Note: the PDK is modified. The flow below ran on ASAP7 with modified .lib files, in which the cells' delays, pin capacitances and power were randomly rescaled. The results are therefore not those of the original ASAP7. The other PDK files (.lef, .gds, wire RC) are unchanged.

File: src/rtl/agusec_fault_stage_pkg.sv
// Shared definitions for the AGU security fault stage: fat-pointer field
// accessors, the illegal carry-class code and the tag width shared with the LSQ.
package agusec_fault_stage_pkg;

    localparam int         IIW_DEF      = 10;
    localparam logic [1:0] CSEL_ILLEGAL = 2'd3;

    // Fat pointer layout: exponent, upper bound bits, lower bound bits, on-low flag.
    function automatic logic [5:0] ptr_exp(input logic [63:0] p);
        return p[63:58];
    endfunction

    function automatic logic [7:0] ptr_hi(input logic [63:0] p);
        return p[57:50];
    endfunction

    function automatic logic [7:0] ptr_low(input logic [63:0] p);
        return p[49:42];
    endfunction

    function automatic logic ptr_on_low(input logic [63:0] p);
        return p[41];
    endfunction

endpackage

File: src/rtl/agusec_fault_stage_ack_sel.sv
// Selects the upper-check ack for the carry class and offset sign, then
// combines it with the range check into a single fault verdict.
module agusec_ack_sel
    import agusec_fault_stage_pkg::*;
#(
    parameter int CHECK_EN = 1
) (
    input  logic       i_secq,
    input  logic [2:0] i_pos_ack,
    input  logic [2:0] i_neg_ack,
    input  logic [1:0] i_csel,
    input  logic       i_neg,
    output logic       o_ack,
    output logic       o_fault
);

    always_comb begin
        o_ack = 1'b0;
        if (i_csel != CSEL_ILLEGAL) begin
            o_ack = i_neg ? i_neg_ack[i_csel] : i_pos_ack[i_csel];
        end
    end

    assign o_fault = (CHECK_EN != 0) && !(i_secq && o_ack);

endmodule

File: src/rtl/agusec_fault_stage.sv
// Two-stage register of the AGU security checks: S1 captures raw results,
// S2 holds the verdict, plus a sticky first-fault record and a fault counter.
module agusec_fault_stage
    import agusec_fault_stage_pkg::*;
#(
    parameter int IIW      = IIW_DEF,
    parameter int CNTW     = 8,
    parameter int CHECK_EN = 1
) (
    input  logic            clk,
    input  logic            rst,
    input  logic            stall,
    input  logic            flush,
    input  logic            in_en,
    input  logic [63:0]     in_ptr,
    input  logic [43:0]     in_addr,
    input  logic [IIW-1:0]  in_ii,
    input  logic            in_secq,
    input  logic [2:0]      in_pos_ack,
    input  logic [2:0]      in_neg_ack,
    input  logic [1:0]      in_csel,
    input  logic            in_neg,
    output logic            out_en,
    output logic            out_fault,
    output logic [IIW-1:0]  out_ii,
    output logic [43:0]     out_addr,
    output logic            cap_valid,
    output logic [IIW-1:0]  cap_ii,
    output logic [43:0]     cap_addr,
    output logic [63:0]     cap_ptr,
    input  logic            cap_clr,
    output logic [CNTW-1:0] fault_cnt
);

    localparam logic [CNTW-1:0] CNT_MAX = '1;

    logic            r_v1;
    logic [63:0]     r_ptr1;
    logic [43:0]     r_addr1;
    logic [IIW-1:0]  r_ii1;
    logic            r_secq1;
    logic [2:0]      r_pos_ack1;
    logic [2:0]      r_neg_ack1;
    logic [1:0]      r_csel1;
    logic            r_neg1;

    logic            r_out_en;
    logic            r_out_fault;
    logic [IIW-1:0]  r_out_ii;
    logic [43:0]     r_out_addr;

    logic            r_cap_valid;
    logic [IIW-1:0]  r_cap_ii;
    logic [43:0]     r_cap_addr;
    logic [63:0]     r_cap_ptr;
    logic [CNTW-1:0] r_fault_cnt;

    logic            w_ack;
    logic            w_fault;
    logic            w_fault_load;

    agusec_ack_sel #(
        .CHECK_EN (CHECK_EN)
    ) u_ack_sel (
        .i_secq    (r_secq1),
        .i_pos_ack (r_pos_ack1),
        .i_neg_ack (r_neg_ack1),
        .i_csel    (r_csel1),
        .i_neg     (r_neg1),
        .o_ack     (w_ack),
        .o_fault   (w_fault)
    );

    // A faulting entry only counts when S2 actually takes it this edge.
    assign w_fault_load = r_v1 && w_fault && !stall && !flush;

    always_ff @(posedge clk) begin
        if (rst) begin
            r_v1       <= 1'b0;
            r_ptr1     <= '0;
            r_addr1    <= '0;
            r_ii1      <= '0;
            r_secq1    <= 1'b0;
            r_pos_ack1 <= '0;
            r_neg_ack1 <= '0;
            r_csel1    <= '0;
            r_neg1     <= 1'b0;
        end else if (flush) begin
            r_v1 <= 1'b0;
        end else if (!stall) begin
            r_v1       <= in_en;
            r_ptr1     <= in_ptr;
            r_addr1    <= in_addr;
            r_ii1      <= in_ii;
            r_secq1    <= in_secq;
            r_pos_ack1 <= in_pos_ack;
            r_neg_ack1 <= in_neg_ack;
            r_csel1    <= in_csel;
            r_neg1     <= in_neg;
        end
    end

    always_ff @(posedge clk) begin
        if (rst) begin
            r_out_en    <= 1'b0;
            r_out_fault <= 1'b0;
            r_out_ii    <= '0;
            r_out_addr  <= '0;
        end else if (flush) begin
            r_out_en    <= 1'b0;
            r_out_fault <= 1'b0;
        end else if (!stall) begin
            r_out_en    <= r_v1;
            r_out_fault <= r_v1 && w_fault;
            r_out_ii    <= r_ii1;
            r_out_addr  <= r_addr1;
        end
    end

    // cap_clr is applied before the capture test, so a fault on the same edge wins.
    always_ff @(posedge clk) begin
        if (rst) begin
            r_cap_valid <= 1'b0;
            r_cap_ii    <= '0;
            r_cap_addr  <= '0;
            r_cap_ptr   <= '0;
        end else if (w_fault_load && (!r_cap_valid || cap_clr)) begin
            r_cap_valid <= 1'b1;
            r_cap_ii    <= r_ii1;
            r_cap_addr  <= r_addr1;
            r_cap_ptr   <= r_ptr1;
        end else if (cap_clr) begin
            r_cap_valid <= 1'b0;
        end
    end

    always_ff @(posedge clk) begin
        if (rst) begin
            r_fault_cnt <= '0;
        end else if (w_fault_load && (r_fault_cnt != CNT_MAX)) begin
            r_fault_cnt <= r_fault_cnt + CNTW'(1);
        end
    end

    assign out_en    = r_out_en;
    assign out_fault = r_out_fault;
    assign out_ii    = r_out_ii;
    assign out_addr  = r_out_addr;
    assign cap_valid = r_cap_valid;
    assign cap_ii    = r_cap_ii;
    assign cap_addr  = r_cap_addr;
    assign cap_ptr   = r_cap_ptr;
    assign fault_cnt = r_fault_cnt;

endmodule
File: config.mk
export PLATFORM = asap7
export DESIGN_NAME = agusec_fault_stage
export DESIGN_NICKNAME = d
export VERILOG_FILES = /design/src/rtl/agusec_fault_stage_pkg.sv /design/src/rtl/agusec_fault_stage_ack_sel.sv /design/src/rtl/agusec_fault_stage.sv
export SDC_FILE = /design/constraint.sdc
export NUM_CORES = 1
export LEC_CHECK = 0
export BUFFER_PORTS_ARGS = -buffer_cell BUFx4_ASAP7_75t_R
export CAP_MARGIN = 40
export CORE_ASPECT_RATIO = 2
export CORE_MARGIN = 1
export CORE_UTILIZATION = 35
export CORNER = TC
export DETAILED_ROUTE_END_ITERATION = 16
export PLACE_DENSITY = 0.58
export SYNTH_ARGS = -nofsm -noshare
export SYNTH_HDL_FRONTEND = slang
export SYNTH_SLANG_ARGS = --single-unit
export TC_NLDM_LIB_FILES = /design/modified/asap7sc7p5t_AO_RVT_TT_nldm_211120.lib /design/modified/asap7sc7p5t_INVBUF_RVT_TT_nldm_220122.lib /design/modified/asap7sc7p5t_OA_RVT_TT_nldm_211120.lib /design/modified/asap7sc7p5t_SIMPLE_RVT_TT_nldm_211120.lib /design/modified/asap7sc7p5t_SEQ_RVT_TT_nldm_220123.lib
File: constraint.sdc
# times in ps, capacitances in fF
create_clock -name clk -period 620 [get_ports clk]
set_input_delay 93 -clock clk [delete_from_list [all_inputs] [get_ports clk]]
set_output_delay 93 -clock clk [all_outputs]
set_load 10 [all_outputs]
File: asap7_excerpts/config.mk
# Excerpt of asap7/config.mk
# A value set with ?= is a default, which the design's own settings replace.
export DONT_USE_CELLS          = *x1p*_ASAP7* *xp*_ASAP7*
export DONT_USE_CELLS          += SDF* ICG*
export PLACE_DENSITY ?= 0.60
export MIN_ROUTING_LAYER       ?= M2
export MIN_CLK_ROUTING_LAYER   ?= M4
export MAX_ROUTING_LAYER       ?= M7
File: asap7_excerpts/tech.lef
# Excerpt of asap7/lef/asap7_tech_1x_201209.lef
LAYER M1
  TYPE ROUTING ;
  DIRECTION VERTICAL ;
  PITCH 0.036 ;
  WIDTH 0.018 ;
END M1
LAYER M2
  TYPE ROUTING ;
  DIRECTION HORIZONTAL ;
  WIDTH 0.018 ;
  PITCH 0.045 0.036 ;
END M2
LAYER M3
  TYPE ROUTING ;
  DIRECTION VERTICAL ;
  PITCH 0.036 ;
  WIDTH 0.018 ;
END M3
LAYER M4
  TYPE ROUTING ;
  DIRECTION HORIZONTAL ;
  PITCH 0.048 ;
  WIDTH 0.024 ;
END M4
LAYER M5
  TYPE ROUTING ;
  DIRECTION VERTICAL ;
  PITCH 0.048 ;
  WIDTH 0.024 ;
END M5
LAYER M6
  TYPE ROUTING ;
  DIRECTION HORIZONTAL ;
  PITCH 0.064 ;
  WIDTH 0.032 ;
END M6
LAYER M7
  TYPE ROUTING ;
  DIRECTION VERTICAL ;
  PITCH 0.064 ;
  WIDTH 0.032 ;
  TYPE ROUTING ;
  DIRECTION VERTICAL ;
END M7
# Excerpt of asap7/lef/asap7sc7p5t_28_R_1x_220121a.lef
SITE asap7sc7p5t
  CLASS CORE ;
  SIZE 0.054 BY 0.270 ;
END asap7sc7p5t
File: asap7_excerpts/setRC.tcl
# Excerpt of asap7/setRC.tcl
# Resistance in kohm and capacitance in fF, per um of wire. Final timing uses extracted values instead.
set_layer_rc -layer M2 -resistance 4.62311E-02 -capacitance 1.84542E-01
set_layer_rc -layer M3 -resistance 3.63251E-02 -capacitance 1.53955E-01
set_layer_rc -layer M4 -resistance 2.03083E-02 -capacitance 1.89434E-01
set_layer_rc -layer M5 -resistance 1.93005E-02 -capacitance 1.71593E-01
set_layer_rc -layer M6 -resistance 1.18619E-02 -capacitance 1.76146E-01
set_layer_rc -layer M7 -resistance 1.25311E-02 -capacitance 1.47030E-01
set_wire_rc -signal -resistance 3.23151E-02 -capacitance 1.73323E-01
set_wire_rc -clock -resistance 5.13971E-02 -capacitance 1.44549E-01
File: asap7_excerpts/modified/cells.lib
/* Modified .lib (not the original ASAP7 values) */
/* An excerpt, not the whole library; the values are the modified ones that the flow read. It holds,
   for a selection of cell families, the type with the most total area after synthesis of run 1.
   Some cells of the worst setup path after synthesis of run 1 are included. Delay tables are given
   for some arcs of that path, cut to the rows and columns near its slews and loads. Where several
   tables fit an arc's edges, the slowest sets its delay; tables that set no delay on this path are
   left out. Further tables are examples, with their first few index points only. Units and nominal
   conditions, the same in each file, are given once. Other cells, attributes and tables are
   omitted. */
/* /design/modified/asap7sc7p5t_AO_RVT_TT_nldm_211120.lib (modified) */
library (asap7sc7p5t_AO_RVT_TT_nldm_211120) {
  delay_model : table_lookup;
  capacitive_load_unit (1,ff);
  leakage_power_unit : "1pW";
  time_unit : "1ps";
  voltage_unit : "1V";
  nom_voltage : 0.7;
  lu_table_template (delay_template_7x7_x1) {
    variable_1 : input_net_transition;
    variable_2 : total_output_net_capacitance;
  }
  cell (AO21x1_ASAP7_75t_R) {
    area : 0.08748;
    leakage_power () {
      value : 232.959;
    }
    pin (Y) {
      direction : output;
      function : "(A1 * A2) + (B)";
      timing () {
        related_pin : "A1";
        timing_sense : positive_unate;
        timing_type : combinational;
        cell_fall (delay_template_7x7_x1) {
          index_1 ("20, 40, 80");
          index_2 ("0.72, 1.44, 2.88");
          values ( \
            "33.7097, 37.8909, 45.1662", \
            "41.289, 45.6127, 52.9868", \
            "51.6471, 56.1539, 63.6502" \
          );
        }
      }
    }
    pin (A1) {
      direction : input;
      capacitance : 0.606067;
    }
    pin (A2) {
      direction : input;
      capacitance : 0.621322;
    }
    pin (B) {
      direction : input;
      capacitance : 0.622103;
    }
  }
}
/* /design/modified/asap7sc7p5t_INVBUF_RVT_TT_nldm_220122.lib (modified) */
library (asap7sc7p5t_INVBUF_RVT_TT_nldm_211120) {
  lu_table_template (delay_template_7x7_x1) {
    variable_1 : input_net_transition;
    variable_2 : total_output_net_capacitance;
  }
  power_lut_template (power_template_7x7_x1) {
    variable_1 : input_transition_time;
    variable_2 : total_output_net_capacitance;
  }
  cell (BUFx2_ASAP7_75t_R) {
    area : 0.0729;
    leakage_power () {
      value : 170.532;
    }
    pin (Y) {
      direction : output;
      function : "A";
      internal_power () {
        related_pin : "A";
        rise_power (power_template_7x7_x1) {
          index_1 ("5, 10, 20");
          index_2 ("1.44, 2.88");
          values ( \
            "0.3024, 0.316861", \
            "0.296058, 0.309318", \
            "0.282856, 0.291321" \
          );
        }
      }
    }
    pin (A) {
      direction : input;
      capacitance : 0.491537;
    }
  }
  cell (BUFx3_ASAP7_75t_R) {
    area : 0.08748;
    pin (Y) {
      direction : output;
      function : "A";
      timing () {
        related_pin : "A";
        timing_sense : positive_unate;
        timing_type : combinational;
        cell_fall (delay_template_7x7_x1) {
          index_1 ("5, 10, 20");
          index_2 ("1.44, 2.88, 5.76, 11.52, 23.04");
          values ( \
            "21.1322, 23.9607, 28.7343, 37.1798, 53.2953", \
            "23.2828, 26.1193, 30.891, 39.3652, 55.4909", \
            "27.9686, 30.7802, 35.5255, 43.7846, 59.8955" \
          );
        }
      }
    }
    pin (A) {
      direction : input;
      capacitance : 0.579223;
    }
  }
  cell (BUFx6f_ASAP7_75t_R) {
    area : 0.1458;
    pin (Y) {
      direction : output;
      function : "A";
      timing () {
        related_pin : "A";
        timing_sense : positive_unate;
        timing_type : combinational;
        cell_rise (delay_template_7x7_x1) {
          index_1 ("5, 10, 20");
          index_2 ("5.76, 11.52");
          values ( \
            "21.7302, 27.1309", \
            "23.9222, 29.3306", \
            "28.1079, 33.4938" \
          );
        }
      }
    }
    pin (A) {
      direction : input;
      capacitance : 1.10664;
    }
  }
  cell (INVx1_ASAP7_75t_R) {
    area : 0.04374;
    leakage_power () {
      value : 106.41;
    }
    pin (Y) {
      direction : output;
      function : "!A";
      timing () {
        related_pin : "A";
        timing_sense : negative_unate;
        timing_type : combinational;
        cell_rise (delay_template_7x7_x1) {
          index_1 ("5, 10, 20");
          index_2 ("0.72, 1.44");
          values ( \
            "8.63394, 12.3016", \
            "10.8742, 14.5199", \
            "14.4915, 19.0857" \
          );
        }
      }
    }
    pin (A) {
      direction : input;
      capacitance : 0.619928;
    }
  }
}
/* /design/modified/asap7sc7p5t_OA_RVT_TT_nldm_211120.lib (modified) */
library (asap7sc7p5t_OA_RVT_TT_nldm_211120) {
  lu_table_template (delay_template_7x7_x1) {
    variable_1 : input_net_transition;
    variable_2 : total_output_net_capacitance;
  }
  power_lut_template (power_template_7x7_x1) {
    variable_1 : input_transition_time;
    variable_2 : total_output_net_capacitance;
  }
  cell (OA211x2_ASAP7_75t_R) {
    area : 0.11664;
    leakage_power () {
      value : 239.253;
    }
    pin (Y) {
      direction : output;
      function : "(A1 * B * C) + (A2 * B * C)";
      timing () {
        related_pin : "B";
        timing_sense : positive_unate;
        timing_type : combinational;
        when : "(A1 * A2 * C)";
        cell_fall (delay_template_7x7_x1) {
          index_1 ("5, 10, 20, 40");
          index_2 ("1.44, 2.88");
          values ( \
            "38.2481, 42.618", \
            "40.1506, 44.5571", \
            "43.748, 48.1333", \
            "52.0233, 56.3506" \
          );
        }
      }
      internal_power () {
        related_pin : "C";
        when : "(!A1 * A2 * B)";
        rise_power (power_template_7x7_x1) {
          index_1 ("5, 10, 20");
          index_2 ("1.44, 2.88");
          values ( \
            "0.184276, 0.190328", \
            "0.182345, 0.188535", \
            "0.180971, 0.186685" \
          );
        }
      }
    }
    pin (A1) {
      direction : input;
      capacitance : 0.409997;
    }
    pin (A2) {
      direction : input;
      capacitance : 0.434203;
    }
    pin (B) {
      direction : input;
      capacitance : 0.330802;
    }
    pin (C) {
      direction : input;
      capacitance : 0.339741;
    }
  }
  cell (OA21x2_ASAP7_75t_R) {
    area : 0.10206;
    pin (Y) {
      direction : output;
      function : "(A1 * B) + (A2 * B)";
      timing () {
        related_pin : "B";
        timing_sense : positive_unate;
        timing_type : combinational;
        when : "(A1 * !A2)";
        cell_fall (delay_template_7x7_x1) {
          index_1 ("10, 20");
          index_2 ("2.88, 5.76");
          values ( \
            "23.6476, 29.264", \
            "27.5687, 33.2071" \
          );
        }
      }
    }
    pin (A1) {
      direction : input;
      capacitance : 0.465935;
    }
    pin (A2) {
      direction : input;
      capacitance : 0.491308;
    }
    pin (B) {
      direction : input;
      capacitance : 0.481029;
    }
  }
}
/* /design/modified/asap7sc7p5t_SIMPLE_RVT_TT_nldm_211120.lib (modified) */
library (asap7sc7p5t_SIMPLE_RVT_TT_nldm_211120) {
  lu_table_template (delay_template_7x7_x1) {
    variable_1 : input_net_transition;
    variable_2 : total_output_net_capacitance;
  }
  cell (AND2x2_ASAP7_75t_R) {
    area : 0.08748;
    leakage_power () {
      value : 173.752;
    }
    pin (Y) {
      direction : output;
      function : "(A * B)";
      timing () {
        related_pin : "B";
        timing_sense : positive_unate;
        timing_type : combinational;
        cell_fall (delay_template_7x7_x1) {
          index_1 ("10, 20");
          index_2 ("1.44, 2.88, 5.76");
          values ( \
            "26.4933, 30.4762, 37.2538", \
            "31.1968, 35.1538, 41.9501" \
          );
        }
      }
    }
    pin (A) {
      direction : input;
      capacitance : 0.410827;
    }
    pin (B) {
      direction : input;
      capacitance : 0.447374;
    }
  }
  cell (NAND2x1_ASAP7_75t_R) {
    area : 0.08748;
    leakage_power () {
      value : 147.802;
    }
    pin (Y) {
      direction : output;
      function : "(!A) + (!B)";
      timing () {
        related_pin : "A";
        timing_sense : negative_unate;
        timing_type : combinational;
        cell_rise (delay_template_7x7_x1) {
          index_1 ("5, 10");
          index_2 ("0.72, 1.44, 2.88");
          values ( \
            "14.4242, 18.5444, 26.5807", \
            "16.8086, 21.0641, 29.0735" \
          );
        }
      }
    }
    pin (A) {
      direction : input;
      capacitance : 0.960478;
    }
    pin (B) {
      direction : input;
      capacitance : 0.960621;
    }
  }
  cell (NOR2x1_ASAP7_75t_R) {
    area : 0.08748;
    leakage_power () {
      value : 120.632;
    }
    pin (Y) {
      direction : output;
      function : "(!A * !B)";
    }
    pin (A) {
      direction : input;
      capacitance : 1.1816;
    }
    pin (B) {
      direction : input;
      capacitance : 1.20027;
    }
  }
  cell (NOR2x2_ASAP7_75t_R) {
    area : 0.1458;
    pin (Y) {
      direction : output;
      function : "(!A * !B)";
      timing () {
        related_pin : "B";
        timing_sense : negative_unate;
        timing_type : combinational;
        cell_fall (delay_template_7x7_x1) {
          index_1 ("10, 20");
          index_2 ("2.88, 5.76");
          values ( \
            "9.18738, 13.0353", \
            "11.8066, 15.8131" \
          );
        }
      }
    }
    pin (A) {
      direction : input;
      capacitance : 2.27833;
    }
    pin (B) {
      direction : input;
      capacitance : 2.41998;
    }
  }
  cell (OR3x1_ASAP7_75t_R) {
    area : 0.08748;
    leakage_power () {
      value : 172.876;
    }
    pin (Y) {
      direction : output;
      function : "(A) + (B) + (C)";
      timing () {
        related_pin : "A";
        timing_sense : positive_unate;
        timing_type : combinational;
        cell_rise (delay_template_7x7_x1) {
          index_1 ("5, 10, 20");
          index_2 ("0.72, 1.44, 2.88");
          values ( \
            "18.6266, 22.911, 31.053", \
            "20.9726, 25.2489, 33.4037", \
            "24.9976, 29.2842, 37.448" \
          );
        }
      }
    }
    pin (A) {
      direction : input;
      capacitance : 0.520528;
    }
    pin (B) {
      direction : input;
      capacitance : 0.486695;
    }
    pin (C) {
      direction : input;
      capacitance : 0.486946;
    }
  }
}
/* /design/modified/asap7sc7p5t_SEQ_RVT_TT_nldm_220123.lib (modified) */
library (asap7sc7p5t_SEQ_RVT_TT_nldm_220123) {
  lu_table_template (delay_template_7x7) {
    variable_1 : input_net_transition;
    variable_2 : total_output_net_capacitance;
  }
  power_lut_template (passive_power_template_7x1) {
    variable_1 : input_transition_time;
  }
  cell (DFFHQNx1_ASAP7_75t_R) {
    area : 0.2916;
    leakage_power () {
      value : 264.198;
    }
    pin (QN) {
      direction : output;
      function : "IQN";
      timing () {
        related_pin : "CLK";
        timing_sense : non_unate;
        timing_type : rising_edge;
        cell_rise (delay_template_7x7) {
          index_1 ("5, 10");
          index_2 ("0.72, 1.44");
          values ( \
            "38.915, 42.9596", \
            "40.3474, 44.3965" \
          );
        }
      }
    }
    pin (CLK) {
      direction : input;
      capacitance : 0.512715;
      internal_power () {
        when : "(!D * !QN)";
        fall_power (passive_power_template_7x1) {
          index_1 ("5, 10, 20");
          values ( \
            "1.00995, 1.00391, 0.993531" \
          );
        }
      }
    }
    pin (D) {
      direction : input;
      capacitance : 0.603528;
    }
    ff (IQN,IQNN) {
      clocked_on : "CLK";
      next_state : "!D";
    }
  }
}
(results with the modified .lib)
Word level (Yosys, flattened, before mapping)
Cells that the tools add are included.
Cells by class
  equality and inequality tests: 2
  add/sub/neg operators: 1
  reduce and logical (&&, ||, !) cells: 14
  order comparisons: 1
  multiplexer cells: 8
  bitwise logic cells: 2
Operators with widths (number)
  adder 8 x 1 -> 8 bit, second input constant: 1
  != test 8 bit, second input constant: 1
  logical AND 1 bit: 6
  two-way mux 1 bit: 6
  binary-select mux 1 bit (select 2 bit): 2
  logical NOT 1 bit: 4
  < comparator 2 x 3 -> 1 bit, second input constant: 1
  != test 2 bit, second input constant: 1
  NOT 1 bit: 2
  AND reduction 2 bit: 1
  nonzero test 2 bit: 1
  OR reduction 2 bit: 1
  logical OR 1 bit: 1
Storage, ports and cells
  register bits after elaboration: 312
  output and inout port bits: 183
  word-level logic and storage cells: 46
  input port bits: 134

Logic depth before layout (Yosys ltp)
Gate-level depths: netlist of run 1.
  depth after elaboration: 11
  depth in mapped cells: 10
  depth with buffers taken out: 6

By module
From an unflattened synthesis of run 1, not the netlist that was laid out.
Second synthesis, totals
  cell total of the unflattened synthesis: 1707
  area, all modules: 203.581 um2
Modules (own cells, without submodules)
  agusec_fault_stage: cells an instance 1694, sequential area each 90.979 um2, instances 1, area an instance 202.341 um2
  agusec_ack_sel: cells an instance 13, sequential area each 0.000 um2, instances 1, area an instance 1.239 um2

Worst setup path before layout of run 1
No wires, ideal clock.
  path type: input to register
  start point: in flush
  end point: reg r_cap_addr[32] (netlist: cap_addr[32])
  required time: 615.4 ps
  buffers on the path: 5
  slack: 255.1 ps
  stages on the path: 10
  arrival: 360.3 ps
  library setup time: 4.6 ps
  cell sequence: BUFx6f > NOR2x2 > AND2x2 > OA21x2 > BUFx6f > BUFx6f > BUFx3 > AO21x1 > OA211x2 > BUFx3
On the way
  longest elaborated chain between the ends: 3
RTL lines
  start, declared: RTL line agusec_fault_stage.sv:13  | input logic flush,
  logical NOT 1 bit: RTL line agusec_fault_stage.sv:75  | assign w_fault_load = r_v1 && w_fault && !stall && !flush;
  logical AND 1 bit: RTL line agusec_fault_stage.sv:75
  logical AND 1 bit: RTL line agusec_fault_stage.sv:127  | end else if (w_fault_load && (!r_cap_valid || cap_clr)) begin
  end signal, assigned: RTL line agusec_fault_stage.sv:130  | r_cap_addr <= r_addr1;
  end, declared: RTL line agusec_fault_stage.sv:54  | logic [43:0] r_cap_addr;
Every way passes these cells.
A chain may end at the register's enable or synchronous reset.

Final worst setup path of run 1
  start point: reg r_neg1
  end point: reg r_cap_ptr[60] (netlist: cap_ptr[60])
On the way
  longest elaborated chain between the ends: 8
RTL lines
  start, declared: RTL line agusec_fault_stage.sv:45  | logic r_neg1;
  start signal, assigned: RTL line agusec_fault_stage.sv:99  | r_neg1 <= in_neg;
  two-way mux 1 bit: RTL line agusec_fault_stage_ack_sel.sv:20  | o_ack = i_neg ? i_neg_ack[i_csel] : i_pos_ack[i_csel];
  two-way mux 1 bit: RTL line agusec_fault_stage_ack_sel.sv:19  | if (i_csel != CSEL_ILLEGAL) begin
  logical AND 1 bit: RTL line agusec_fault_stage_ack_sel.sv:24  | assign o_fault = (CHECK_EN != 0) && !(i_secq && o_ack);
  logical NOT 1 bit: RTL line agusec_fault_stage_ack_sel.sv:24
  logical AND 1 bit (3 in series): RTL line agusec_fault_stage.sv:75
  logical AND 1 bit: RTL line agusec_fault_stage.sv:127
  end signal, assigned: RTL line agusec_fault_stage.sv:131  | r_cap_ptr <= r_ptr1;
  end, declared: RTL line agusec_fault_stage.sv:55  | logic [63:0] r_cap_ptr;
Every way passes these cells.

Use of the excerpt's cells after synthesis of run 1
Cells by type
  DFFHQNx1: number 312, total area 90.979 um2
  OA211x2: number 303, total area 35.342 um2
  BUFx2: number 309, total area 22.526 um2
  INVx1: number 309, total area 13.516 um2
  AO21x1: number 126, total area 11.022 um2
  OR3x1: number 126, total area 11.022 um2
  BUFx3: number 105, total area 9.185 um2
  NAND2x1: number 66, total area 5.774 um2
  BUFx6f: number 5, total area 0.729 um2
  NOR2x1: number 8, total area 0.700 um2
  AND2x2: number 6, total area 0.525 um2
  OA21x2: number 3, total area 0.306 um2
  NOR2x2: number 2, total area 0.292 um2
  types not in the excerpt (16): number 32, total area 3.732 um2
  total: number 1712, total area 205.651 um2

Worst setup path after synthesis of run 1, arc by arc
No wires, ideal clock.
Launch
  path type: input to register
  arrival at the input port: 93.0 ps
Arcs
  BUFx6f: timing arc A -> Y, transitions rise -> rise, input transition 0.0 ps, output load 6.32 fF, cell delay 20.1 ps, output arrival 113.1 ps
  NOR2x2: timing arc B -> Y, transitions rise -> fall, input transition 17.2 ps, output load 3.89 fF, cell delay 12.5 ps, output arrival 125.5 ps
  AND2x2: timing arc B -> Y, transitions fall -> fall, input transition 14.3 ps, output load 0.95 fF, cell delay 27.1 ps, output arrival 152.7 ps
  OA21x2: timing arc B -> Y, transitions fall -> fall, input transition 10.9 ps, output load 2.90 fF, cell delay 24.0 ps, output arrival 176.7 ps
  BUFx6f: timing arc A -> Y, transitions fall -> fall, input transition 17.8 ps, output load 5.53 fF, cell delay 28.6 ps, output arrival 205.3 ps
  BUFx6f: timing arc A -> Y, transitions fall -> fall, input transition 14.1 ps, output load 5.93 fF, cell delay 27.3 ps, output arrival 232.6 ps
  BUFx3: timing arc A -> Y, transitions fall -> fall, input transition 14.6 ps, output load 5.97 fF, cell delay 33.3 ps, output arrival 265.9 ps
  AO21x1: timing arc A1 -> Y, transitions fall -> fall, input transition 22.8 ps, output load 0.33 fF, cell delay 32.5 ps, output arrival 298.4 ps
  OA211x2: timing arc B -> Y, transitions fall -> fall, input transition 12.8 ps, output load 0.58 fF, cell delay 38.5 ps, output arrival 336.9 ps
  BUFx3: timing arc A -> Y, transitions fall -> fall, input transition 13.8 ps, output load 0.60 fF, cell delay 23.4 ps, output arrival 360.3 ps
End of the path
  arrival: 360.3 ps
  required time: 615.4 ps
  slack: 255.1 ps

(results with the modified .lib)
==> results by group, run 1 <==
Run status
  • Status: finished, final reports clean

Pwr
  • Pwr Density: about 9000 nW/um^2
  • Maximum vdd drop: 3.64 mV
  • Static Leak: 315 nW

Synth
  • Cell count after synthesis: 1712
  • Unique cell type count in the Yosys netlist: 29
  • Avg Inst Size Synth: 0.120 sq um
  • Mapped Area: 206 sq um
  • Ys flop type: DFFHQNx1
  • Yosys top cell area share: 44.2%
  • Yosys warning count: 1
  • Ys async rst share: 0%
  • Flops & latches, synth: between 300 and 400
  • Seq/Total Area, Yosys: 44.2%
  • Syn Nets: 1846
  • Ranking of synthesized cells by area: DFFHQNx1 (44%), OA211x2 (17%), BUFx2 (11%), INVx1 (6.6%), AO21x1 (5.4%)
  • Synth area leader: DFFHQNx1

Placement
  • HPWL Detailed: about 3000 um
  • RD Place Congestion: 0.520
  • Placed Cells: 1869
  • Cell Area, Placed: roughly 210 sq um
  • Number of I/O port buffers: 316

Clock tree
  • Cts hold-fix bufs: 0
  • Root buf cell: BUFx8
  • Clock buffer depth: 3
  • Clock sink count: approximately 310
  • Setup bufs post-CTS: 0
  • Worst skew pair latency: 116 ps
  • Clock-pin slew on the worst setup and hold paths: 25 ps
  • CTS-repair resized insts: 0
  • Num CTS Buffers: 18
  • CTS H-tree depth: 1
  • CTS tree: done

Setup path
  • Flop-to-flop setup slack: 183 ps
  • Bufs and invs on worst path: 2
  • Cell count along the critical path: 7
  • Cells along the critical path: INVx1 > AND3x1 > AO22x2 > NOR2x2 > NAND2x2 > BUFx3 > OA211x2
  • Worst Setup EP: cap_ptr[60]$_SDFFE_PP0P_
  • CP delay by family, top: simple AND/OR/NAND/NOR gates
  • Worst-case reg-to-reg path depth: 7
  • CP Class: reg -> reg
  • Slowest CP cell: BUFx3
  • WP data required: 718 ps
  • CP endpoint kind: flop
  • Crit path from: r_neg1$_SDFFE_PP0P_
  • FF-to-FF End: cap_ptr[60]$_SDFFE_PP0P_
  • Crit path largest cell delay: 85 ps
  • CP startpoint kind: flop
  • Reg2reg start: r_neg1$_SDFFE_PP0P_
  • Worst EP arrival: between 500 and 600 ps
  • Max Fanout on Critical Path: 62

Global routing
  • GR Overflow Total: 0
  • Total track usage: 8.01%
  • Vias in the first global route: 12600
  • GR Util M3: ~16%
  • M2 GRT Util: 17.4%
  • M4 Usage GRT: 3.17%
  • Busiest grt layer: M2
  • Global-route wire length before repair: between 7000 and 8000 um
  • Largest net degree at the start of global routing: 139

Job
  • Max Cap Viol: 0

Timing
  • RSZ-0062 raised after global routing: false
  • Worst-Margin Slew: 219 ps
  • Headroom to the max-slew limit: 31.4%
  • Setup Skew: 10.9 ps
  • Final Hold Fails: 0
  • F_max: between 2000 and 2500 MHz
  • Final setup viols: 0
  • Setup TNS: 0 ps
  • Period utilisation layout: between 70% and 80%
  • Final Max Slew Viols: 0
  • Final min period: 437 ps

Final layout
  • Reg area: 91.0 sq um
  • Area of the multi-input gates: 67.3 sq um
  • Ant. Diodes: 0
  • Final core utilization: between 30% and 40%
  • Layout Nets: 1773
  • Final std cells w/o fill: between 1500 and 2000
  • Area grow syn2layout: 7.99%
  • Fillers: 2779
  • Final Cell Area: between 200 and 250 sq um
  • Fraction of layout cells with a size suffix above 1: between 40% and 50%

Routing
  • Routed vias: 13200
  • 1st-iter DRT viols: 348
  • First-pass DRT Iterations: 4
  • Via/cell ratio: 6.95
  • Drt wl/cell: roughly 2.5 um
  • Drt drc: 0
  • Final ANT Viol Nets: 0
  • Wirelength, routed: 4710 um

Die
  • Area of the core: 581 sq um
  • # IOs: 317
  • Die Width: 19.1 um
  • Die Span Y: about 36 um
  • Die area: 694 sq um
  • Initial core utilization: 35.4%
  • Count of standard-cell rows: between 100 and 150

Hold path
  • Worst Hold Class: in -> reg
area by class of cell:
type | count | area share (%)
Timing Repair Buffer | 336 | 15.7
Tap cell | 252 | 3.31
Sequential cell | 312 | 41.0
Clock inverter | 4 | 0.249
Inverter | 310 | 6.13
Clock buffer | 28 | 3.34
Multi-Input combinational cell | 661 | 30.3
registers in the layout, indices dropped and copies added, names as in the netlist, 3 cells and up:
name and count:
out_ii 10, cap_addr 44, r_ptr1 64, r_ii1 10, cap_ii 10, r_neg_ack1 3, cap_ptr 64, r_pos_ack1 3
r_addr1 44, fault_cnt 8, out_addr 44
worst min path at each step:
stage                                         start                         end  slack [ps]  cells after the start
after global placement      r_ptr1[43]$_SDFFE_PP0P_    cap_ptr[43]$_SDFFE_PP0P_          73                      2
after floorplan           fault_cnt[6]$_SDFFE_PP0P_   fault_cnt[6]$_SDFFE_PP0P_          71                      3
after CTS                                     in_en           r_v1$_SDFFE_PP0N_          19                      2
after detailed placement    r_ptr1[48]$_SDFFE_PP0P_     r_ptr1[48]$_SDFFE_PP0P_          74                      2
final                                 in_neg_ack[2]  r_neg_ack1[2]$_SDFFE_PP0P_          26                      2
after global routing                  in_neg_ack[2]  r_neg_ack1[2]$_SDFFE_PP0P_          15                      2
layout by cell type (no fill, tap or decap), types with 3 or more instances in the layout:
cell type	count
BUFx4	318
DFFHQNx1	312
INVx1	309
OA211x2	303
OR3x1	126
AO21x1	126
NAND2x1	66
BUFx16f	20
BUFx3	13
BUFx6f	9
NOR2x1	8
AND2x2	6
AND3x2	5
OR2x2	3
OA21x2	3
BUFx8	3
Yosys cell counts (2+ instances only):
cell type / count
DFFHQNx1: 312
BUFx2: 309
INVx1: 309
OA211x2: 303
AO21x1: 126
OR3x1: 126
BUFx3: 105
NAND2x1: 66
BUFx4f: 9
NOR2x1: 8
AND2x2: 6
AND3x2: 5
BUFx6f: 5
OA21x2: 3
OR2x2: 3
NOR2x2: 2
OAI21x1: 2
OR4x1: 2
report_power, final:
| part | internal [mW] | leakage (nW) | switching (mW) |
|---|---|---|---|
| logic | 0.118 | 220 | 0.104 |
| clock network | 0.435 | 15.2 | 0.221 |
| registers | 1.10 | 80.0 | 0.0111 |
stage by stage:
stage / hold WS [ps] / worst slack [ps] / power, mW
floorplan: 70.8 / 255 / 1.35
global placement: 73.5 / 151 / 1.38
detailed placement: 73.5 / 149 / 1.38
CTS: 19.5 / 185 / 2.00
global route: 15.3 / 159 / 2.03
finish: 25.8 / 183 / 1.99
routing by layer:
layer,routed length (um),up-vias
M3,2230,853
M5,163,2
M6,0,0
M2,1790,7083
M7,0,-
M1,-,5148
M4,535,146
kinds of logic after synthesis:
group                  count (synthesis)  share of synthesized area, %
buffers and inverters                739                          23.0
AO/OA/AOI/OAI                        439                          23.1
AND/OR/NAND/NOR                      222                          9.60
flip-flops                           312                          44.2
(Power assumes the default switching activity.)
==> inputs of run 2 (changes only) <==
Settings changed: PLACE_DENSITY 0.58 to 0.6.
Clock period 620 ps to 375 ps, I/O delays scaled along.
(results with the modified .lib)
==> results by group, run 2 (synthesis gave the netlist of run 1 again) <==
Run status
  • Status: finished, final reports clean

Clock tree
  • Root buf cell: BUFx8
  • Clock-pin slew on the worst setup and hold paths: 25 ps (about the same)
  • Worst skew pair latency: 115 ps (about the same)
  • CTS-repair resized insts: 0 (unchanged)
  • Num CTS Buffers: 18 (unchanged)
  • CTS tree: done
  • Clock buffer depth: 3 (unchanged)
  • Clock sink count: 312 (unchanged)
  • CTS H-tree depth: 1 (unchanged)

Timing
  • Worst-Margin Slew: 278 ps (+58.9 ps)
  • Setup TNS: 0 ps (unchanged)
  • Final setup viols: 0 (unchanged)
  • Headroom to the max-slew limit: 13.0% (-18 points)
  • Final Max Slew Viols: 0 (unchanged)
  • Final Hold Fails: 0 (unchanged)
  • F_max: 2790 MHz (+22%)
  • Final min period: 359 ps (-77.6 ps)
  • Setup Skew: 10.2 ps (-0.710 ps)
  • Period utilisation layout: 95.7% (+25 points)
  • RSZ-0062 raised after global routing: false

Placement
  • HPWL Detailed: 3110 um (+4.1%)
  • Number of I/O port buffers: 316 (unchanged)
  • RD Place Congestion: 0.533 (+2.4%)

Die
  • Die Span Y: 36.3 um (unchanged)
  • Count of standard-cell rows: 126 (unchanged)
  • # IOs: 317 (unchanged)
  • Initial core utilization: 35.4% (unchanged)
  • Die Width: 19.1 um (unchanged)
  • Die area: 694 sq um (unchanged)
  • Area of the core: 581 sq um (unchanged)

Setup path
  • Crit path from: r_neg1$_SDFFE_PP0P_
  • CP startpoint kind: flop
  • Slowest CP cell: AO21x1
  • FF-to-FF End: cap_addr[5]$_SDFFE_PP0P_
  • CP delay by family, top: compound AO/OA/AOI/OAI gates
  • CP endpoint kind: flop
  • Max Fanout on Critical Path: 42 (-32%)
  • CP Class: reg -> reg
  • Worst EP arrival: 466 ps (-69 ps)
  • Crit path largest cell delay: 54 ps (-32 ps)
  • Flop-to-flop setup slack: 16 ps (-167 ps)
  • Bufs and invs on worst path: 2 (unchanged)
  • Cells along the critical path: INVx1 > AND3x1 > AO22x2 > NOR2x2 > BUFx6f > AO21x1 > OA211x2
  • WP data required: 482 ps (-236 ps)
  • Worst-case reg-to-reg path depth: 7 (unchanged)
  • Reg2reg start: r_neg1$_SDFFE_PP0P_

Hold path
  • Hold Path End: r_ptr1[51]$_SDFFE_PP0P_
  • Worst hold path depth: 3 (+1)
  • Hold path startpoint: in_ptr[51]
  • Worst Hold Class: in -> reg

Routing
  • Wirelength, routed: 4650 um (-1.2%)
  • Via/cell ratio: 6.84 (-1.6%)
  • Drt wl/cell: 2.42 um (-2.4%)
  • Final ANT Viol Nets: 0 (unchanged)
  • First-pass DRT Iterations: 4 (unchanged)
  • 1st-iter DRT viols: 382 (+9.8%)
  • Drt drc: 0 (unchanged)
  • Routed vias: 13200 (-0.44%)

Pwr
  • Maximum vdd drop: 4.55 mV (+25%)
  • Static Leak: 320 nW (+1.4%)
  • Pwr Density: 14600 nW/um^2 (+63%)

Global routing
  • Vias in the first global route: 12600 (-0.27%)
  • Total track usage: 7.90% (-0.11 points)
  • Global-route wire length before repair: 7020 um (-1.3%)
  • GR Overflow Total: 0 (unchanged)
  • Largest net degree at the start of global routing: 124 (-11%)

Final layout
  • Area grow syn2layout: 8.78%
  • Ant. Diodes: 0 (unchanged)
  • Final core utilization: 38.5% (+0.28 points)
  • Reg area: 91.0 sq um (unchanged)
  • Fillers: 2773 (-0.22%)
  • Most common cell after layout, fill and taps aside: BUFx4
  • Fraction of layout cells with a size suffix above 1: 42.8% (+0.80 points)
  • Layout Nets: 1797 (+1.4%)
  • Area of the multi-input gates: 67.3 sq um (unchanged)
  • Most frequent cells in the layout: BUFx4 (319), DFFHQNx1 (312), INVx1 (309), OA211x2 (303)

Job
  • Max Cap Viol: 0 (unchanged)
==> run 2: area by class of cell <==
| cell class | count | share of cell area [%] |
|---|---|---|
| clock buffer | 27 | 3.15 |
| inverter | 310 | 6.09 |
| timing repair buffer | 360 | 16.5 |
| clock inverter | 4 | 0.189 |
| multi-input combinational | 661 | 30.1 |
| tap | 252 | 3.28 |
| sequential | 312 | 40.7 |
==> run 2: where the power goes <==
group | switching (mW) | leakage, nW | internal (mW) | total, mW
Clock | 0.365 | 14.7 | 0.686 | 1.05
Combinational | 0.172 | 225 | 0.199 | 0.371
Sequential | 0.0181 | 80.0 | 1.82 | 1.84
Total | 0.554 | 320 | 2.71 | 3.26
==> run 2: worst min-delay path: cells and delay by family <==
kind / cells / cell delay [ps]
compound gates: 1 / 25
buf+inv: 1 / 24
simple gates: 1 / 20
==> run 2: routing by layer <==
layer	vias to the layer above	wire, um	track usage (%)
M7	-	0	0
M1	5195	-	-
M2	7052	1770	17.3
M4	136	424	2.24
M3	791	2290	16.7
M5	0	170	2.17
M6	0	0	0
==> run 2: timing repair <==
action,CTS,global route
hold buffers,7,0
endpoints found under the setup margin,0,0
endpoints found under the hold margin,10,0
setup buffers,0,0
==> run 2: worst max path at each step <==
stage | endpoint | slack, ps | depth (start not counted)
finish | cap_addr[5]$_SDFFE_PP0P_ | 16 | 7
floorplan | fault_cnt[3]$_SDFFE_PP0P_ | 42 | 7
global placement | cap_addr[1]$_SDFFE_PP0P_ | 33 | 7
global route | cap_addr[2]$_SDFFE_PP0P_ | 7 | 7
detailed placement | fault_cnt[3]$_SDFFE_PP0P_ | 26 | 6
CTS | fault_cnt[5]$_SDFFE_PP0P_ | 23 | 6
==> run 2: through the flow <==
stage / power [mW] / instances / cell area, sq um / worst slack (ps) / hold slack [ps]
floorplan: 2.23 / 1712 / 206 / 42.0 / 70.8
global placement: 2.28 / 1888 / 216 / 33.0 / 73.4
detailed placement: 2.28 / 1888 / 216 / 25.6 / 73.6
CTS: 3.28 / 1926 / 224 / 23.0 / 2.63
global route: 3.32 / 1926 / 224 / 7.04 / 0.840
finish: 3.26 / 1926 / 224 / 16.1 / 9.82
==> inputs of run 3 (changes only) <==
Settings changed: CELL_PAD_IN_SITES_DETAIL_PLACEMENT from default to 0, CELL_PAD_IN_SITES_GLOBAL_PLACEMENT from default to 1, PLACE_DENSITY 0.6 to 0.73.
(results with the modified .lib)
==> results by group, run 3 (synthesis gave the netlist of run 1 again) <==
Timing
  • Setup Skew: 9.33 ps (-0.895 ps)
  • Worst-Margin Slew: 214 ps (-64.1 ps)
  • Final Hold Fails: 0 (unchanged)
  • Setup TNS: 0 ps (unchanged)
  • Period utilisation layout: 95.3% (-0.41 points)
  • Final min period: 357 ps (-1.53 ps)
  • Final Max Slew Viols: 0 (unchanged)
  • Final setup viols: 0 (unchanged)
  • Hold slack: 9.74 ps (-0.0762 ps)
  • RSZ-0062 raised after global routing: false
  • Final setup margin: 17.6 ps (+1.53 ps)
  • F_max: 2800 MHz (+0.43%)
  • Headroom to the max-slew limit: 33.1% (+20 points)

Global routing
  • Total track usage: 7.88% (-0.016 points)
  • GR Overflow Total: 0 (unchanged)
  • Largest net degree at the start of global routing: 125 (+0.81%)
  • Vias in the first global route: 12600 (-0.34%)
  • Global-route wire length before repair: 6990 um (-0.53%)

Die
  • Initial core utilization: 35.4% (unchanged)
  • Die Width: 19.1 um (unchanged)
  • Die area: 694 sq um (unchanged)
  • Area of the core: 581 sq um (unchanged)
  • Count of standard-cell rows: 126 (unchanged)
  • Die Span Y: 36.3 um (unchanged)
  • # IOs: 317 (unchanged)

Setup path
  • CP startpoint kind: flop
  • CP Class: reg -> reg
  • Max Fanout on Critical Path: 33 (-21%)
  • CP endpoint kind: flop
  • Worst EP arrival: 464 ps (-2 ps)
  • WP data required: 482 ps (about the same)

Pwr
  • Maximum vdd drop: 5.29 mV (+16%)
  • Pwr Density: 14400 nW/um^2 (-1.1%)
  • Static Leak: 319 nW (-0.17%)
  • Total power: 3.23 mW (-1.1%)

Placement
  • HPWL Detailed: 3080 um (-1.0%)
  • Placed Cells: 1886 (-0.11%)
  • Cell Area, Placed: 216 sq um (about the same)
  • RD Place Congestion: 0.531 (-0.28%)
  • Setup WS pre-CTS: 30.9 ps (+5.33 ps)
  • Number of I/O port buffers: 316 (unchanged)

Routing
  • First-pass DRT Iterations: 4 (unchanged)
  • M3 WL: 2180 um (-4.5%)
  • 1st-iter DRT viols: 445 (+16%)
  • Drt wl/cell: 2.42 um (about the same)
  • Via/cell ratio: 6.95 (+1.6%)
  • M4 routed WL: 509 um (+20%)
  • Final ANT Viol Nets: 0 (unchanged)
  • Drt drc: 0 (unchanged)
  • Wirelength, routed: 4650 um (about the same)
  • Routed vias: 13400 (+1.6%)
  • M2 Wirelength: 1810 um (+2.3%)

Final layout
  • Most common cell after layout, fill and taps aside: BUFx4
  • Fillers: 2763 (-0.36%)
  • Most frequent cells in the layout: BUFx4 (318), DFFHQNx1 (312), INVx1 (309), OA211x2 (303)
  • Final core utilization: 38.5% (about the same)
  • Area grow syn2layout: 8.73% (about the same)
  • Fraction of layout cells with a size suffix above 1: 42.8% (unchanged)
  • Ant. Diodes: 0 (unchanged)
  • Layout Nets: 1796 (-0.056%)
  • Final std cells w/o fill: 1926 (unchanged)
  • Final Cell Area: 224 sq um (about the same)

Clock tree
  • Root buf cell: BUFx8
  • Clock-pin slew on the worst setup and hold paths: 22 ps (-3 ps)
  • Worst skew pair latency: 114 ps (about the same)
  • Clock buffer depth: 3 (unchanged)
  • Num CTS Buffers: 18 (unchanged)
  • CTS tree: done
  • Clock sink count: 312 (unchanged)
  • CTS H-tree depth: 1 (unchanged)

Run status
  • Status: finished, final reports clean

Hold path
  • Worst Hold Class: in -> reg

Job
  • Max Cap Viol: 0 (unchanged)
==> run 3: cell types whose count changed in the layout (fill, tap and decap cells not counted) <==
| cell | delta |
|---|---|
| INVx3 | +2 |
| BUFx2 | +1 |
| INVx5 | -1 |
| CKINVDCx11 | +1 |
| BUFx4 | -1 |
| BUFx3 | -2 |
| INVx8 | -1 |
| BUFx16f | -1 |
| BUFx6f | -1 |
| INVx6 | +1 |
| INVx4 | +2 |
==> run 3: area by class of cell <==
class                           count  area (sq um)  area share, %
Tap cell                          252          7.35           3.29
Clock inverter                      8         0.991          0.443
Clock buffer                       24          6.47           2.90
Sequential cell                   312          91.0           40.7
Multi-Input combinational cell    661          67.3           30.1
Timing Repair Buffer              359          36.9           16.5
Inverter                          310          13.6           6.09
==> run 3: path summary, 6_finish.rpt <==
| kind | startpoint | to | slack [ps] | cells past startpoint |
|---|---|---|---|---|
| min | in_ptr[47] | r_ptr1[47]$_SDFFE_PP0P_ | 10 | 3 |
| max | r_neg1$_SDFFE_PP0P_ | cap_ptr[56]$_SDFFE_PP0P_ | 18 | 7 |
| min reg2reg | r_ptr1[20]$_SDFFE_PP0P_ | cap_ptr[20]$_SDFFE_PP0P_ | 67 | 2 |
| max reg2reg | r_neg1$_SDFFE_PP0P_ | cap_ptr[56]$_SDFFE_PP0P_ | 18 | 7 |
==> run 3: report_power, final <==
group	switching (mW)	internal [mW]
clock network	0.374	0.641
logic	0.172	0.199
registers	0.0181	1.82
==> run 3: layer usage <==
metal	part of all wire [%]	GRT usage, %
M3	47	15.8
M4	11	2.92
M7	0	0
M6	0	0
M5	3.2	2.06
M2	39	17.7
==> run 3: repair_timing <==
item / in CTS / in global routing
hold buffers: 7 / 1
gates resized for setup: 0 / 0
setup buffers: 0 / 0
hold endpoints to repair: 10 / 1
==> run 3: critical path, cell delays in order, from the launching register on <==
cell	delay, ps
DFFHQNx1	50
INVx1	23
AND3x1	45
AO22x2	46
NOR2x2	17
BUFx3	53
AO21x1	53
OA211x2	40
